$ cat src/rtl/pipe_stall_ctrl_if.sv
// -----------------------------------------------------------------------------
// pipe_stall_ctrl_if
//   Bundles the hazard/MDU request lines and the pipeline enable/bubble
//   controls exchanged between the 5-stage pipeline and pipe_stall_ctrl.
//
//   Requests (pipeline -> controller):
//     hz_stall_D    load-use / forwarding-impossible stall request
//     mdu_use_D     instruction in D touches the MDU or HI/LO
//     mdu_start_E   mult/div issuing in E this cycle (one-cycle pulse)
//     mdu_is_div_E  qualifies mdu_start_E: 1 = div/divu, 0 = mult/multu
//   Controls (controller -> pipeline):
//     pc_en, ifid_en  PC and IF/ID write enables
//     idex_clr        ID/EX synchronous clear (NOP bubble)
//     mdu_busy        MDU occupied (combinational)
//     mdu_done        one-cycle registered pulse, HI/LO result final
//     mdu_cnt         remaining busy cycles, 0 when idle
//
//   modport master : pipeline side
//   modport slave  : stall controller side
// -----------------------------------------------------------------------------
interface pipe_stall_ctrl_if #(
    parameter int CNT_W = 4
);
    logic             hz_stall_D;
    logic             mdu_use_D;
    logic             mdu_start_E;
    logic             mdu_is_div_E;
    logic             pc_en;
    logic             ifid_en;
    logic             idex_clr;
    logic             mdu_busy;
    logic             mdu_done;
    logic [CNT_W-1:0] mdu_cnt;

    modport master (
        output hz_stall_D, mdu_use_D, mdu_start_E, mdu_is_div_E,
        input  pc_en, ifid_en, idex_clr, mdu_busy, mdu_done, mdu_cnt
    );

    modport slave (
        input  hz_stall_D, mdu_use_D, mdu_start_E, mdu_is_div_E,
        output pc_en, ifid_en, idex_clr, mdu_busy, mdu_done, mdu_cnt
    );
endinterface

$ cat src/rtl/pipe_stall_ctrl.sv
// -----------------------------------------------------------------------------
// pipe_stall_ctrl
//   Central stall/bubble controller for the 5-stage pipeline. Merges the
//   decode-stage load-use stall with a multi-cycle MDU busy sequencer and
//   produces the PC enable, IF/ID enable and ID/EX bubble clear. EX/MEM and
//   MEM/WB always advance; they are not controlled here.
//
//   Ports:
//     clk    system clock, rising edge
//     reset  synchronous, active-high
//     bus    pipe_stall_ctrl_if.slave (requests in, enables/status out)
//     stall_cycles      [31:0] (PIPE_STALL_CNT_EN only) total stalled edges
//     mdu_stall_cycles  [31:0] (PIPE_STALL_CNT_EN only) edges stalled purely
//                              on the MDU (no load-use stall at the same time)
//
//   Optional feature macro: PIPE_STALL_CNT_EN (performance counters).
//
//   Parameters:
//     MULT_LAT  busy cycles for mult/multu (1..2^CNT_W-1)
//     DIV_LAT   busy cycles for div/divu   (1..2^CNT_W-1)
//     CNT_W     width of the busy countdown
// -----------------------------------------------------------------------------
module pipe_stall_ctrl #(
    parameter int MULT_LAT = 5,
    parameter int DIV_LAT  = 10,
    parameter int CNT_W    = 4
) (
    input  logic               clk,
    input  logic               reset,
    pipe_stall_ctrl_if.slave   bus
`ifdef PIPE_STALL_CNT_EN
    ,
    output logic [31:0]        stall_cycles,
    output logic [31:0]        mdu_stall_cycles
`endif
);

    localparam logic [CNT_W-1:0] MULT_LOAD = CNT_W'(MULT_LAT);
    localparam logic [CNT_W-1:0] DIV_LOAD  = CNT_W'(DIV_LAT);
    localparam logic [CNT_W-1:0] CNT_ONE   = CNT_W'(1);

    typedef enum logic {
        IDLE = 1'b0,
        BUSY = 1'b1
    } state_t;

    state_t           state_q;
    logic [CNT_W-1:0] cnt_q;
    logic             done_q;

    logic             mdu_busy;
    logic             stall;

    // -------------------------------------------------------------------------
    // MDU busy sequencer. The start edge loads the latency, so BUSY covers
    // exactly LAT cycles after it. A start seen while BUSY cannot happen in a
    // legal program (D is held), so it is dropped rather than reloading.
    // -------------------------------------------------------------------------
    always_ff @(posedge clk) begin
        if (reset) begin
            state_q <= IDLE;
            cnt_q   <= '0;
            done_q  <= 1'b0;
        end else begin
            done_q <= 1'b0;
            case (state_q)
                IDLE: begin
                    if (bus.mdu_start_E) begin
                        cnt_q   <= bus.mdu_is_div_E ? DIV_LOAD : MULT_LOAD;
                        state_q <= BUSY;
                    end
                end
                BUSY: begin
                    if (cnt_q == CNT_ONE) begin
                        cnt_q   <= '0;
                        state_q <= IDLE;
                        done_q  <= 1'b1;
                    end else begin
                        cnt_q <= cnt_q - CNT_ONE;
                    end
                end
                default: begin
                    state_q <= IDLE;
                    cnt_q   <= '0;
                end
            endcase
        end
    end

    // The issuing cycle already counts as busy so an mflo right behind a
    // mult is held without waiting for the state register to flip.
    assign mdu_busy = (state_q == BUSY) | bus.mdu_start_E;

    // Either cause yields one stall; ORing keeps it to a single bubble.
    assign stall = bus.hz_stall_D | (bus.mdu_use_D & mdu_busy);

    assign bus.pc_en    = ~stall;
    assign bus.ifid_en  = ~stall;
    assign bus.idex_clr = stall;
    assign bus.mdu_busy = mdu_busy;
    assign bus.mdu_done = done_q;
    assign bus.mdu_cnt  = cnt_q;

`ifdef PIPE_STALL_CNT_EN
    // -------------------------------------------------------------------------
    // Stall performance counters, free-running with natural 32-bit wrap.
    // The MDU counter excludes cycles already stalled by the hazard unit so
    // the two sources are not double-attributed.
    // -------------------------------------------------------------------------
    logic [31:0] stall_cnt_q;
    logic [31:0] mdu_stall_cnt_q;

    always_ff @(posedge clk) begin
        if (reset) begin
            stall_cnt_q     <= '0;
            mdu_stall_cnt_q <= '0;
        end else begin
            if (stall)
                stall_cnt_q <= stall_cnt_q + 32'd1;
            if (bus.mdu_use_D & mdu_busy & ~bus.hz_stall_D)
                mdu_stall_cnt_q <= mdu_stall_cnt_q + 32'd1;
        end
    end

    assign stall_cycles     = stall_cnt_q;
    assign mdu_stall_cycles = mdu_stall_cnt_q;
`endif

endmodule

$ cat src/flat_wrapper.sv
// flat-port wrapper written by rule: the top's interface ports become plain ports
module pipe_stall_ctrl_flat 
#(
    parameter int MULT_LAT = 5,
    parameter int DIV_LAT  = 10,
    parameter int CNT_W    = 4
)
  (clk, reset, bus_hz_stall_D, bus_mdu_use_D, bus_mdu_start_E, bus_mdu_is_div_E, bus_pc_en, bus_ifid_en, bus_idex_clr, bus_mdu_busy, bus_mdu_done, bus_mdu_cnt);
  pipe_stall_ctrl_if #(.CNT_W(CNT_W)) bus_i ();
  input  logic clk;
  input  logic reset;
  input wire logic [$bits(bus_i.hz_stall_D)-1:0] bus_hz_stall_D;
  input wire logic [$bits(bus_i.mdu_use_D)-1:0] bus_mdu_use_D;
  input wire logic [$bits(bus_i.mdu_start_E)-1:0] bus_mdu_start_E;
  input wire logic [$bits(bus_i.mdu_is_div_E)-1:0] bus_mdu_is_div_E;
  output wire logic [$bits(bus_i.pc_en)-1:0] bus_pc_en;
  output wire logic [$bits(bus_i.ifid_en)-1:0] bus_ifid_en;
  output wire logic [$bits(bus_i.idex_clr)-1:0] bus_idex_clr;
  output wire logic [$bits(bus_i.mdu_busy)-1:0] bus_mdu_busy;
  output wire logic [$bits(bus_i.mdu_done)-1:0] bus_mdu_done;
  output wire logic [$bits(bus_i.mdu_cnt)-1:0] bus_mdu_cnt;
  assign bus_i.hz_stall_D = bus_hz_stall_D;
  assign bus_i.mdu_use_D = bus_mdu_use_D;
  assign bus_i.mdu_start_E = bus_mdu_start_E;
  assign bus_i.mdu_is_div_E = bus_mdu_is_div_E;
  assign bus_pc_en = bus_i.pc_en;
  assign bus_ifid_en = bus_i.ifid_en;
  assign bus_idex_clr = bus_i.idex_clr;
  assign bus_mdu_busy = bus_i.mdu_busy;
  assign bus_mdu_done = bus_i.mdu_done;
  assign bus_mdu_cnt = bus_i.mdu_cnt;
  pipe_stall_ctrl #(.MULT_LAT(MULT_LAT), .DIV_LAT(DIV_LAT), .CNT_W(CNT_W)) u_core (.clk(clk), .reset(reset), .bus(bus_i));
endmodule
$ cat config.mk
export PLATFORM = ihp-sg13g2
export DESIGN_NAME = pipe_stall_ctrl_flat
export DESIGN_NICKNAME = d
export VERILOG_FILES = /design/src/rtl/pipe_stall_ctrl_if.sv /design/src/rtl/pipe_stall_ctrl.sv /design/src/flat_wrapper.sv
export SDC_FILE = /design/constraint.sdc
export NUM_CORES = 1
export LEC_CHECK = 0
export BUFFER_PORTS_ARGS = -buffer_cell sg13g2_buf_2
export CORE_AREA = 20 20 83 86
export CTS_CLUSTER_DIAMETER = 100
export DETAILED_ROUTE_END_ITERATION = 10
export DIE_AREA = 0 0 103 106
export SETUP_SLACK_MARGIN = 0.5
export SLEW_MARGIN = 20
export SYNTH_ARGS = -nofsm -noshare
export SYNTH_HDL_FRONTEND = slang
export SYNTH_SLANG_ARGS = --single-unit
export TNS_END_PERCENT = 20
$ cat constraint.sdc
create_clock -name clk -period 0.88 [get_ports clk]
set_input_delay 0.044 -clock clk [delete_from_list [all_inputs] [get_ports clk]]
set_output_delay 0.044 -clock clk [all_outputs]
set_load 0.02 [all_outputs]
Word-level counts from Yosys, hierarchy flattened. Index checks and enable logic that the tools add are counted.

$add $sub $neg: 1. Equality and inequality tests: 2. Muxes and demuxes: 8. Bitwise logic cells: 5. Reduce and logical (&&, ||, !) cells: 1.

Operators by type and width (count): 4-bit two-way mux (3); 4-bit one-hot mux with 2 select lines (1); 4-bit by 1-bit equality test with 1-bit output (second input constant) (1); 4-bit by 1-bit subtractor with 4-bit output (second input constant) (1); 1-bit two-way mux (3); 2-bit inequality test (second input constant) (1); 1-bit inverter (2); 1-bit bitwise OR (2); 1-bit one-hot mux with 2 select lines (1); 2-bit OR reduction (1); 1-bit AND (1).

Bits in registers: 6. Input port bits: 6. Output and inout port bits: 9.

Logic depth before layout (Yosys ltp). Gate-level depths: netlist (run 1).

Depth after elaboration: 4. Mapped depth: 6. Mapped depth without buffers: 4.

Least setup slack after synthesis (run 1). Ideal clock, no wire load.

Path kind: register -> output. From: register u_core.state_q. To: output bus_pc_en. Arrival: 0.864 ns. Required time: 0.836 ns. Setup slack: -0.028 ns. Cell stages (with the launch flop): 7. Buffers on the path: 2. Cells stage by stage: dfrbpq_1 > buf_16 > nor2_2 > inv_2 > a21o_1 > inv_1 > buf_1.

Longest elaborated chain between the ends: 4.

RTL lines: from (decl) (line pipe_stall_ctrl.sv:47) `state_t state_q;`; from (signal assigned) (line pipe_stall_ctrl.sv:61) `state_q <= IDLE;`; from (signal assigned) (line pipe_stall_ctrl.sv:70) `state_q <= BUSY;`; from (signal assigned) (line pipe_stall_ctrl.sv:76) `state_q <= IDLE;`; 1-bit bitwise OR (line pipe_stall_ctrl.sv:92) `assign mdu_busy = (state_q == BUSY) | bus.mdu_start_E;`; net bus_mdu_busy (line flat_wrapper.sv:19) `output wire logic [$bits(bus_i.mdu_busy)-1:0] bus_mdu_busy;`; 1-bit AND (line pipe_stall_ctrl.sv:95) `assign stall = bus.hz_stall_D | (bus.mdu_use_D & mdu_busy);`; 1-bit bitwise OR (line pipe_stall_ctrl.sv:95); net bus_idex_clr (line flat_wrapper.sv:18) `output wire logic [$bits(bus_i.idex_clr)-1:0] bus_idex_clr;`; 1-bit inverter; to (decl) (line flat_wrapper.sv:16) `output wire logic [$bits(bus_i.pc_en)-1:0] bus_pc_en;`.

The timed path passes the listed nets, and every way through them passes these cells.

Worst setup path after layout (run 1).
From: register u_core.state_q. To: register u_core.done_q (netlist: u_core.bus.mdu_done).

Longest elaborated chain between the ends: 2.

RTL lines: 1-bit inverter (no line); 2-bit OR reduction (no line); to (signal assigned) (line pipe_stall_ctrl.sv:63) `done_q <= 1'b0;`; to (signal assigned) (line pipe_stall_ctrl.sv:65) `done_q <= 1'b0;`; to (signal assigned) (line pipe_stall_ctrl.sv:77) `done_q <= 1'b1;`; to (decl) (line pipe_stall_ctrl.sv:49) `logic done_q;`.

No other way between the ends. A chain may end at the register's enable or synchronous reset.

==> results of run 1 <==
flip-flops by register name, indices dropped and copies added (netlist names):
register	cells
u_core.bus.mdu_cnt	4
u_core.bus.mdu_done	1
u_core.state_q	1
synthesized netlist by cell type:
cell type,count,area (um2)
a21oi_2,1,14.5
nor2_2,1,10.9
and3_1,2,25.4
tiehi,1,7.26
a22oi_1,3,32.5
nand2b_1,1,9.07
buf_1,1,7.26
nor2_1,3,21.8
a21o_1,2,25.4
inv_1,3,16.3
nor4_1,1,10.9
nor3_1,3,27.2
inv_2,1,7.26
nor2b_2,1,12.7
dfrbpq_1,6,294
buf_16,1,45.4
a21oi_1,2,18.1
and2_1,1,9.07
o21ai_1,2,18.1
mux2_1,1,18.1
nor2b_1,3,27.2
kinds of logic after synthesis:
logic type | count (synthesis)
AO/OA/AOI/OAI | 10
buffers and inverters | 6
flip-flops | 6
multiplexers | 1
other | 1
AND/OR/NAND/NOR | 16
per-layer routing:
metal	vias up	global-route usage (%)	routed length [um]
Metal1	187	-	-
Metal3	4	3.65	650
Metal2	138	5.33	825
Metal5	-	0	0
Metal4	0	0	13
worst min path at each step:
| stage | to | depth (start not counted) | startpoint |
|---|---|---|---|
| 6_report | u_core.bus.mdu_cnt[2] | 2 | reset |
| 5_1_grt | u_core.bus.mdu_cnt[2] | 2 | reset |
| 4_1_cts | u_core.bus.mdu_done | 2 | reset |
| 3_5_place_dp | u_core.bus.mdu_cnt[2] | 2 | reset |
| 3_3_place_gp | u_core.bus.mdu_cnt[2] | 2 | reset |
| 2_1_floorplan | u_core.bus.mdu_cnt[2] | 1 | reset |
timing repair:
item | CTS | global route
gates resized for setup | 3 | 5
pin swaps | 2 | 3
endpoints found under the setup margin | 15 | 15
setup buffers | 4 | 0
hold endpoints to repair | 0 | 0
worst reg2reg max path, delay by kind of cell, from the launching register on:
family	cells	stage delay, ns
DFF	1	0.19
buffers and inverters	1	0.09
and+or+nand+nor	3	0.35
through the flow:
stage	util [%]	cells	setup slack (ns)	area, um2	hold WS [ns]
floorplan	-	45	0.120	720	0.0939
global placement	20.8	58	0.169	786	0.211
detailed placement	20.8	58	0.123	786	0.211
CTS	23.3	66	0.114	880	0.0525
global route	24.1	66	0.0843	909	0.0557
finish	24.1	66	0.134	909	0.0625
final cells by class:
cell class                      instances  area (um2)  share of cell area, %
Timing Repair Buffer                   19         196                   21.6
Inverter                                4        30.8                   3.39
Multi-Input combinational cell         27         308                   33.9
Sequential cell                         6         296                   32.5
Clock buffer                            4        34.5                   3.79
Tie cell                                6        43.5                   4.79
where the power goes:
part           switching [W]  internal (W)  total [W]
Sequential         0.0000185      0.000396   0.000415
Combinational      0.0000753     0.0000684   0.000144
Clock              0.0000664     0.0000797   0.000146
==> results_dict.tcl, run 1 <==
set metrics [dict create \
    io_pins 15 \
    grt_max_degree 9 \
    ir_drop_uv 3460 \
    clock.fmax_mhz 1340 \
    relSlewSlack_pct 93.9 \
    drv_slew 0 \
    drive_gt1_share_pct 45.5 \
    syn2layout_area_growth_pct 38.0 \
    status "completed" \
    max_stage_delay_ns 0.19 \
    worst-path-buf-inv 1 \
    grt_pass1_vias 380 \
    avgViaCountPerCell 4.98 \
    cts_tree "done" \
    arrival_ns 0.78 \
    nNetsFinal 73 \
    crit_chain "buf_1 > nor2b_2 > and3_1 > nor2b_1" \
    maxCapViolCount 0 \
    dr.pass1.iters 4 \
    crit_type "reg2reg" \
    detail_route.wirelength_um 1490 \
    antenna_found_initial 0 \
    dp_hpwl_um 1170 \
    hp-class "in2reg" \
    die_w_um 103 \
    grt_pass1_wl_um 2480 \
    period_minus_slack_ns 0.746 \
    setup_viol 0 \
    die_h_um 106 \
    rr_startpoint "u_core.state_q" \
    clock_path_buffers 2 \
    cp-startpoint "u_core.state_q" \
    gp_congestion 0.525 \
    n_tap_cell 0 \
    critPathCaptureType "register" \
    yosysSeqAreaShare_pct 44.6 \
    endpoint "u_core.bus.mdu_done" \
    drc 0 \
    cp_slowest_cell "dfrbpq_2" \
    yosysUniqueCellTypes 21 \
    cts_inserted_buffers 3 \
    rrSetupSlack_ns 0.13 \
    ys_warn_count 1 \
    synth_cells 40 \
    p_per_area_mw_per_mm2 775 \
    most-common-layout-cells "17 x buf_2, 6 x tiehi, 5 x dfrbpq_1" \
    root_buffer "buf_2" \
    worstMarginPinSlew_ns 0.154 \
    portBuffers 14 \
    drv_fanout 0 \
    rsz0062_at_grt "true" \
    finalPower_w 0.000705 \
    r2r_cells 4 \
    startpoint_type "register" \
    synth.avg_cell_area_um2 16.5 \
    synth-simple-area-share_pct 23.4 \
    wl_per_cell_um 22.5 \
    clk_pin_slew_worst_paths_ns 0.04 \
    postCtsHoldBufs 0 \
    grt_overflow_total 0 \
    die-area_mm2 0.0109 \
    syn_area_um2 659 \
    drt_iter0_drc 39 \
    synth_mux_area_share_pct 2.76 \
    rows 16 \
    clock-skew-final_ns 0.00355 \
    fillerInstances 281 \
    r2r_end "u_core.bus.mdu_done" \
    critical_path.max_fanout 3 \
    synth-seq-cells 6 \
    synth_comb_area_leader "simple AND/OR/NAND/NOR gates" \
    power_leakage_nw 181 \
    htreeDepth 1 \
    clock-sinks 6 \
    num_vias 329 \
    cp_top_family "simple AND/OR/NAND/NOR gates" \
    crit_cells 4 \
    hold_viol_final 0 \
    initial_core_util_pct 17.5 \
    period_share_pct 84.8 \
    coreArea_mm2 0.00377 \
    synth-xor-area-share_pct 0 \
    final_common_cell "buf_2" \
    synth_compound_area_share_pct 16.5 \
    required_ns 0.91 \
    detail-route-antenna-nets 0 \
    clkLatencyLatePin_ns 0.15 \
    grt_usage_pct 2.19 \
    finalSetupTns_ns 0 \
    diodes 0 \
]
No activity file was read; power rests on OpenSTA's default activity.
==> run 2: changes to the inputs <==
==> constraint.sdc (replaced) <==
create_clock -name clk -period 0.8 [get_ports clk]
set_input_delay 0.04 -clock clk [delete_from_list [all_inputs] [get_ports clk]]
set_output_delay 0.04 -clock clk [all_outputs]
set_load 0.02 [all_outputs]
==> results_dict.tcl, run 2 (same netlist as run 1, synthesis figures left out) <==
set metrics [dict create \
    status "completed" \
    die_h_um 106 \
    dp_hpwl_um 1170 \
    dpl_worst_slack_ns 0.0430 \
    gp_congestion 0.525 \
    portBuffers 14 \
    drc 0 \
    finalPower_w 0.000771 \
    n_tap_cell 0 \
    most-common-layout-cells "15 x buf_2, 6 x buf_1, 6 x tiehi" \
    wl_metal3_um 674 \
    period_share_pct 93.3 \
    maxCapViolCount 0 \
    rows 16 \
    drv_fanout 0 \
    drt_iter0_drc 31 \
    clock-skew-final_ns 0.00429 \
    drive_gt1_share_pct 39.4 \
    worstMarginPinSlew_ns 0.141 \
    hold_ws_ns 0.0501 \
    diodes 0 \
    nNetsFinal 73 \
    metal2_length_um 853 \
    arrival_ns 0.71 \
    required_ns 0.76 \
    root_buffer "buf_2" \
    num_vias 340 \
    postCtsHoldBufs 0 \
    cp-startpoint "u_core.state_q" \
    avgViaCountPerCell 5.15 \
    rrSetupSlack_ns 0.06 \
    die-area_mm2 0.0109 \
    crit_type "reg2out" \
    grt_overflow_total 0 \
    syn2layout_area_growth_pct 34.7 \
    coreArea_mm2 0.00377 \
    seq_area_um2 298 \
    grt_max_degree 9 \
    dr.pass1.iters 4 \
    startpoint_type "register" \
    r2r_cells 4 \
    htreeDepth 1 \
    multiInputGateArea_um2 290 \
    die_w_um 103 \
    period_minus_slack_ns 0.746 \
    initial_core_util_pct 17.5 \
    grt_pass1_wl_um 2450 \
    final_core_util_pct 23.5 \
    relSlewSlack_pct 94.4 \
    hold_viol_final 0 \
    clock.fmax_mhz 1340 \
    worst_slack_ns 0.0540 \
    grt_usage_pct 2.17 \
    final_common_cell "buf_2" \
    largest_reg_flops 4 \
    critical_path.max_fanout 3 \
    endpoint "bus_ifid_en" \
    grt_pass1_vias 377 \
    finalSetupTns_ns 0 \
    power_leakage_nw 181 \
    fillerInstances 284 \
    rsz0062_at_grt "true" \
    ir_drop_uv 3890 \
    clkLatencyLatePin_ns 0.15 \
    clock-sinks 6 \
    cts_tree "done" \
    antenna_found_initial 0 \
    wl_metal4_um 1 \
    p_per_area_mw_per_mm2 869 \
    detail_route.wirelength_um 1530 \
    io_pins 15 \
    hp-class "in2reg" \
    rr_startpoint "u_core.state_q" \
    drv_slew 0 \
    detail-route-antenna-nets 0 \
    setup_viol 0 \
    r2r_end "u_core.bus.mdu_done" \
    cts_inserted_buffers 3 \
    wl_per_cell_um 23.2 \
    clock_path_buffers 2 \
    critPathCaptureType "primary output" \
    clk_pin_slew_worst_paths_ns 0.04 \
]
==> run 2: changes by cell type in the layout (fill, tap and decap cells not counted) <==
cell,previous run,this run
dfrbpq_2,1,2
inv_1,1,2
dfrbpq_1,5,4
nor3_2,2,1
inv_2,2,1
buf_1,4,6
nor4_1,0,1
buf_2,17,15
nor3_1,1,2
nor4_2,1,0
==> run 2: how the worst min path moves through the flow <==
stage               cells past startpoint  slack [ns]                    end   from
floorplan                               1        0.09  u_core.bus.mdu_cnt[2]  reset
global placement                        2        0.21  u_core.bus.mdu_cnt[2]  reset
detailed placement                      2        0.21  u_core.bus.mdu_cnt[2]  reset
CTS                                     2        0.05    u_core.bus.mdu_done  reset
global route                            2        0.05  u_core.bus.mdu_cnt[2]  reset
finish                                  2        0.05    u_core.bus.mdu_done  reset
==> run 2: power by group <==
part / switching [W] / internal [W] / total, W
Combinational: 0.0000803 / 0.0000718 / 0.000152
Clock: 0.0000730 / 0.0000877 / 0.000161
Sequential: 0.0000206 / 0.000437 / 0.000458
==> run 2: timing repair <==
action	in CTS	in global routing
resized for setup	3	2
pin swaps	2	2
setup endpoints to repair	15	15
setup buffers	4	0
==> run 2: per-layer routing <==
layer / part of all wire [%] / up-vias / track usage, %
Metal1: - / 186 / -
Metal2: 56 / 152 / 5.20
Metal3: 44 / 2 / 3.69
Metal4: 0.065 / 0 / 0
Metal5: 0 / - / 0
==> run 2: worst max-delay path, cell delays in order, from the launching register on <==
cell,delay (ns)
dfrbpq_2,0.19
nor2_2,0.07
inv_2,0.04
a21o_2,0.14
inv_4,0.04
buf_8,0.07
==> run 2: per-stage QoR <==
stage / instances / area (um2)
CTS: 66 / 878
floorplan: 45 / 720
global route: 66 / 887
finish: 66 / 887
detailed placement: 58 / 786
global placement: 58 / 786
==> run 2: area by class of cell <==
class                      instances  area share [%]
sequential                         6            33.5
multi-input combinational         27            32.7
timing repair buffer              19            21.7
tie                                6            4.91
clock buffer                       4            3.89
inverter                           4            3.27
==> run 3: changes to the inputs <==
--- a/config.mk
+++ b/config.mk
@@ -5,12 +5,14 @@
 export SDC_FILE = /design/constraint.sdc
 export NUM_CORES = 1
 export LEC_CHECK = 0
+export ABC_AREA = 1
 export BUFFER_PORTS_ARGS = -buffer_cell sg13g2_buf_2
 export CORE_AREA = 20 20 83 86
 export CTS_CLUSTER_DIAMETER = 100
 export DETAILED_ROUTE_END_ITERATION = 10
 export DIE_AREA = 0 0 103 106
 export SETUP_SLACK_MARGIN = 0.5
+export SKIP_LAST_GASP = 1
 export SLEW_MARGIN = 20
 export SYNTH_ARGS = -nofsm -noshare
 export SYNTH_HDL_FRONTEND = slang
==> constraint.sdc (replaced) <==
create_clock -name clk -period 0.8 [get_ports clk]
set_input_delay 0.2 -clock clk [delete_from_list [all_inputs] [get_ports clk]]
set_output_delay 0.2 -clock clk [all_outputs]
set_load 0.02 [all_outputs]
==> results_dict.tcl, run 3 <==
set metrics [dict create \
    status "finished, violations left" \
    violations "setup timing" \
    crit_type "reg2out" \
    seqPwrFrac_pct 59.8 \
    root_buffer "buf_2" \
    ys_warn_count 1 \
    drc 0 \
    yosysUniqueCellTypes 18 \
    coreArea_mm2 0.00377 \
    rows 16 \
    dpl_worst_slack_ns -0.0165 \
    required_ns 0.60 \
    grt_pass1_vias 340 \
    final_common_cell "buf_2" \
    setup_viol 5 \
    clk_pin_slew_worst_paths_ns 0.04 \
    ir_drop_uv 2930 \
    period_minus_slack_ns 0.854 \
    grt_overflow_total 0 \
    clkPwrFrac_pct 20.2 \
    dp_hpwl_um 1120 \
    yosysSeqAreaShare_pct 48.4 \
    relSlewSlack_pct 95.0 \
    clock-sinks 6 \
    drv_fanout 0 \
    intPower_w 0.000593 \
    diodes 0 \
    largest_reg_flops 4 \
    worstMarginPinSlew_ns 0.124 \
    die_h_um 106 \
    htreeDepth 1 \
    final_core_util_pct 23.1 \
    p_per_area_mw_per_mm2 873 \
    critPathCaptureType "primary output" \
    cts_inserted_buffers 3 \
    critical_path.max_fanout 3 \
    clkLatencyLatePin_ns 0.14 \
    antenna_found_initial 0 \
    synth.top_cell.area_share_pct 48.4 \
    grt_pass1_wl_um 2150 \
    nNetsFinal 78 \
    gp_congestion 0.470 \
    power_switching_w 0.000167 \
    syn_area_um2 608 \
    num_vias 329 \
    synth_area_leaders "dfrbpq_1 48%, nand2_1 9.6%, inv_1 6.3%, a21oi_1 6.0%, nor2_2 5.4%" \
    wl_per_cell_um 18.6 \
    detail-route-antenna-nets 0 \
    drive_gt1_share_pct 39.4 \
    detail_route.wirelength_um 1320 \
    seq_area_um2 296 \
    multiInputGateArea_um2 259 \
    maxCapViolCount 0 \
    postCtsHoldBufs 0 \
    startpoint_type "register" \
    synth_area_leader_cell "dfrbpq_1" \
    power_switching_share_pct 21.9 \
    hp-class "in2reg" \
    io_pins 15 \
    drv_slew 0 \
    yosys.cell_count.top_type "nand2_1" \
    arrival_ns 0.65 \
    n_tap_cell 0 \
    clock_path_buffers 2 \
    die_w_um 103 \
    synth-seq-cells 6 \
    fin_cells 71 \
    grt_usage_pct 1.97 \
    comb_power_share_pct 20.0 \
    dr.pass1.iters 3 \
    placed_cells 65 \
    cts_tree "done" \
    finalPower_w 0.000760 \
    synth.avg_cell_area_um2 14.1 \
    fillerInstances 280 \
    avgViaCountPerCell 4.63 \
    drt_iter0_drc 26 \
    grt_max_degree 6 \
    period_share_pct 107 \
    portBuffers 14 \
    worst_slack_ns -0.0540 \
    ys_top_cells_by_count "8 x nand2_1, 7 x inv_1, 6 x dfrbpq_1, 4 x a21oi_1, 3 x nor2_2" \
    power_leakage_nw 183 \
    clock.fmax_mhz 1170 \
    die-area_mm2 0.0109 \
    rsz0062_at_grt "true" \
    clock-skew-final_ns 0.00727 \
    hold_viol_final 0 \
    synthFlopType "dfrbpq_1" \
    initial_core_util_pct 16.1 \
    most-common-layout-cells "17 x buf_2, 8 x nand2_1, 6 x inv_1, 6 x buf_1, 6 x tiehi" \
    synth_cells 43 \
    syn2layout_area_growth_pct 43.3 \
]
==> run 3: changes by cell type after synthesis, sizes merged <==
cell   delta
a21o      -2
inv       +4
nand2     +9
buf       -1
and3      -2
nand3     +1
nor2b     -3
mux2      -1
a21oi     +1
nor3      -1
a22oi     -2
==> run 3: area by class of cell <==
class	count	area share, %
Sequential cell	6	34.0
Multi-Input combinational cell	27	29.8
Timing Repair Buffer	20	21.5
Inverter	8	5.83
Tie cell	6	5.00
Clock buffer	4	3.96
==> run 3: cell families (layout without fill, tap and decap cells) <==
kind of cell / count (synthesis) / count (layout) / synth area share (%)
flops: 6 / 6 / 48.4
compound gates: 7 / 7 / 10.7
other cells: 1 / 6 / 1.19
simple gates: 20 / 20 / 31.0
buf+inv: 9 / 32 / 8.66
==> run 3: critical path, cell delays in order, from the launching register on <==
cell	delay, ns
dfrbpq_2	0.19
nor2_2	0.08
inv_4	0.04
a21oi_2	0.08
buf_2	0.12
==> run 3: metrics by stage <==
stage	setup TNS, ns	area, um2	hold slack (ns)
after CTS	-0.289	871	0.196
after detailed placement	-0.0165	806	0.343
final	-0.205	871	0.199
after global placement	-0.00233	806	0.331
after floorplan	-0.0301	657	0.253
after global routing	-0.704	871	0.200
==> run 3: power groups by stage <==
stage	Sequential (W)	Clock, W	Combinational (W)
global route	0.000457	0.000174	0.000169
CTS	0.000455	0.000160	0.000154
detailed placement	0.000462	0	0.000141
floorplan	0.000470	0	0.0000767
finish	0.000454	0.000154	0.000152
global placement	0.000461	0	0.000140
==> run 3: worst paths after layout <==
path,to,depth (start not counted),slack (ns),from
hold reg to reg,u_core.bus.mdu_cnt[2],2,0.35,u_core.bus.mdu_cnt[2]
setup reg to reg,u_core.bus.mdu_cnt[3],6,-0.02,u_core.state_q
setup / recovery,bus_pc_en,4,-0.05,u_core.state_q
hold / removal,u_core.bus.mdu_cnt[2],2,0.20,reset
==> run 3: routing by layer <==
metal	wire length (um)	global-route usage, %	vias to the layer above	part of all wire [%]
Metal1	-	-	189	-
Metal2	819	5.29	138	62
Metal3	499	2.96	2	38
Metal4	3	0	0	0.23
Metal5	0	0	-	0
==> run 3: what timing repair did <==
action	4_1_cts	5_1_grt
pin swaps	1	2
setup buffers	2	0
endpoints found under the setup margin	15	15
endpoints found under the hold margin	0	0
resized for setup	2	0
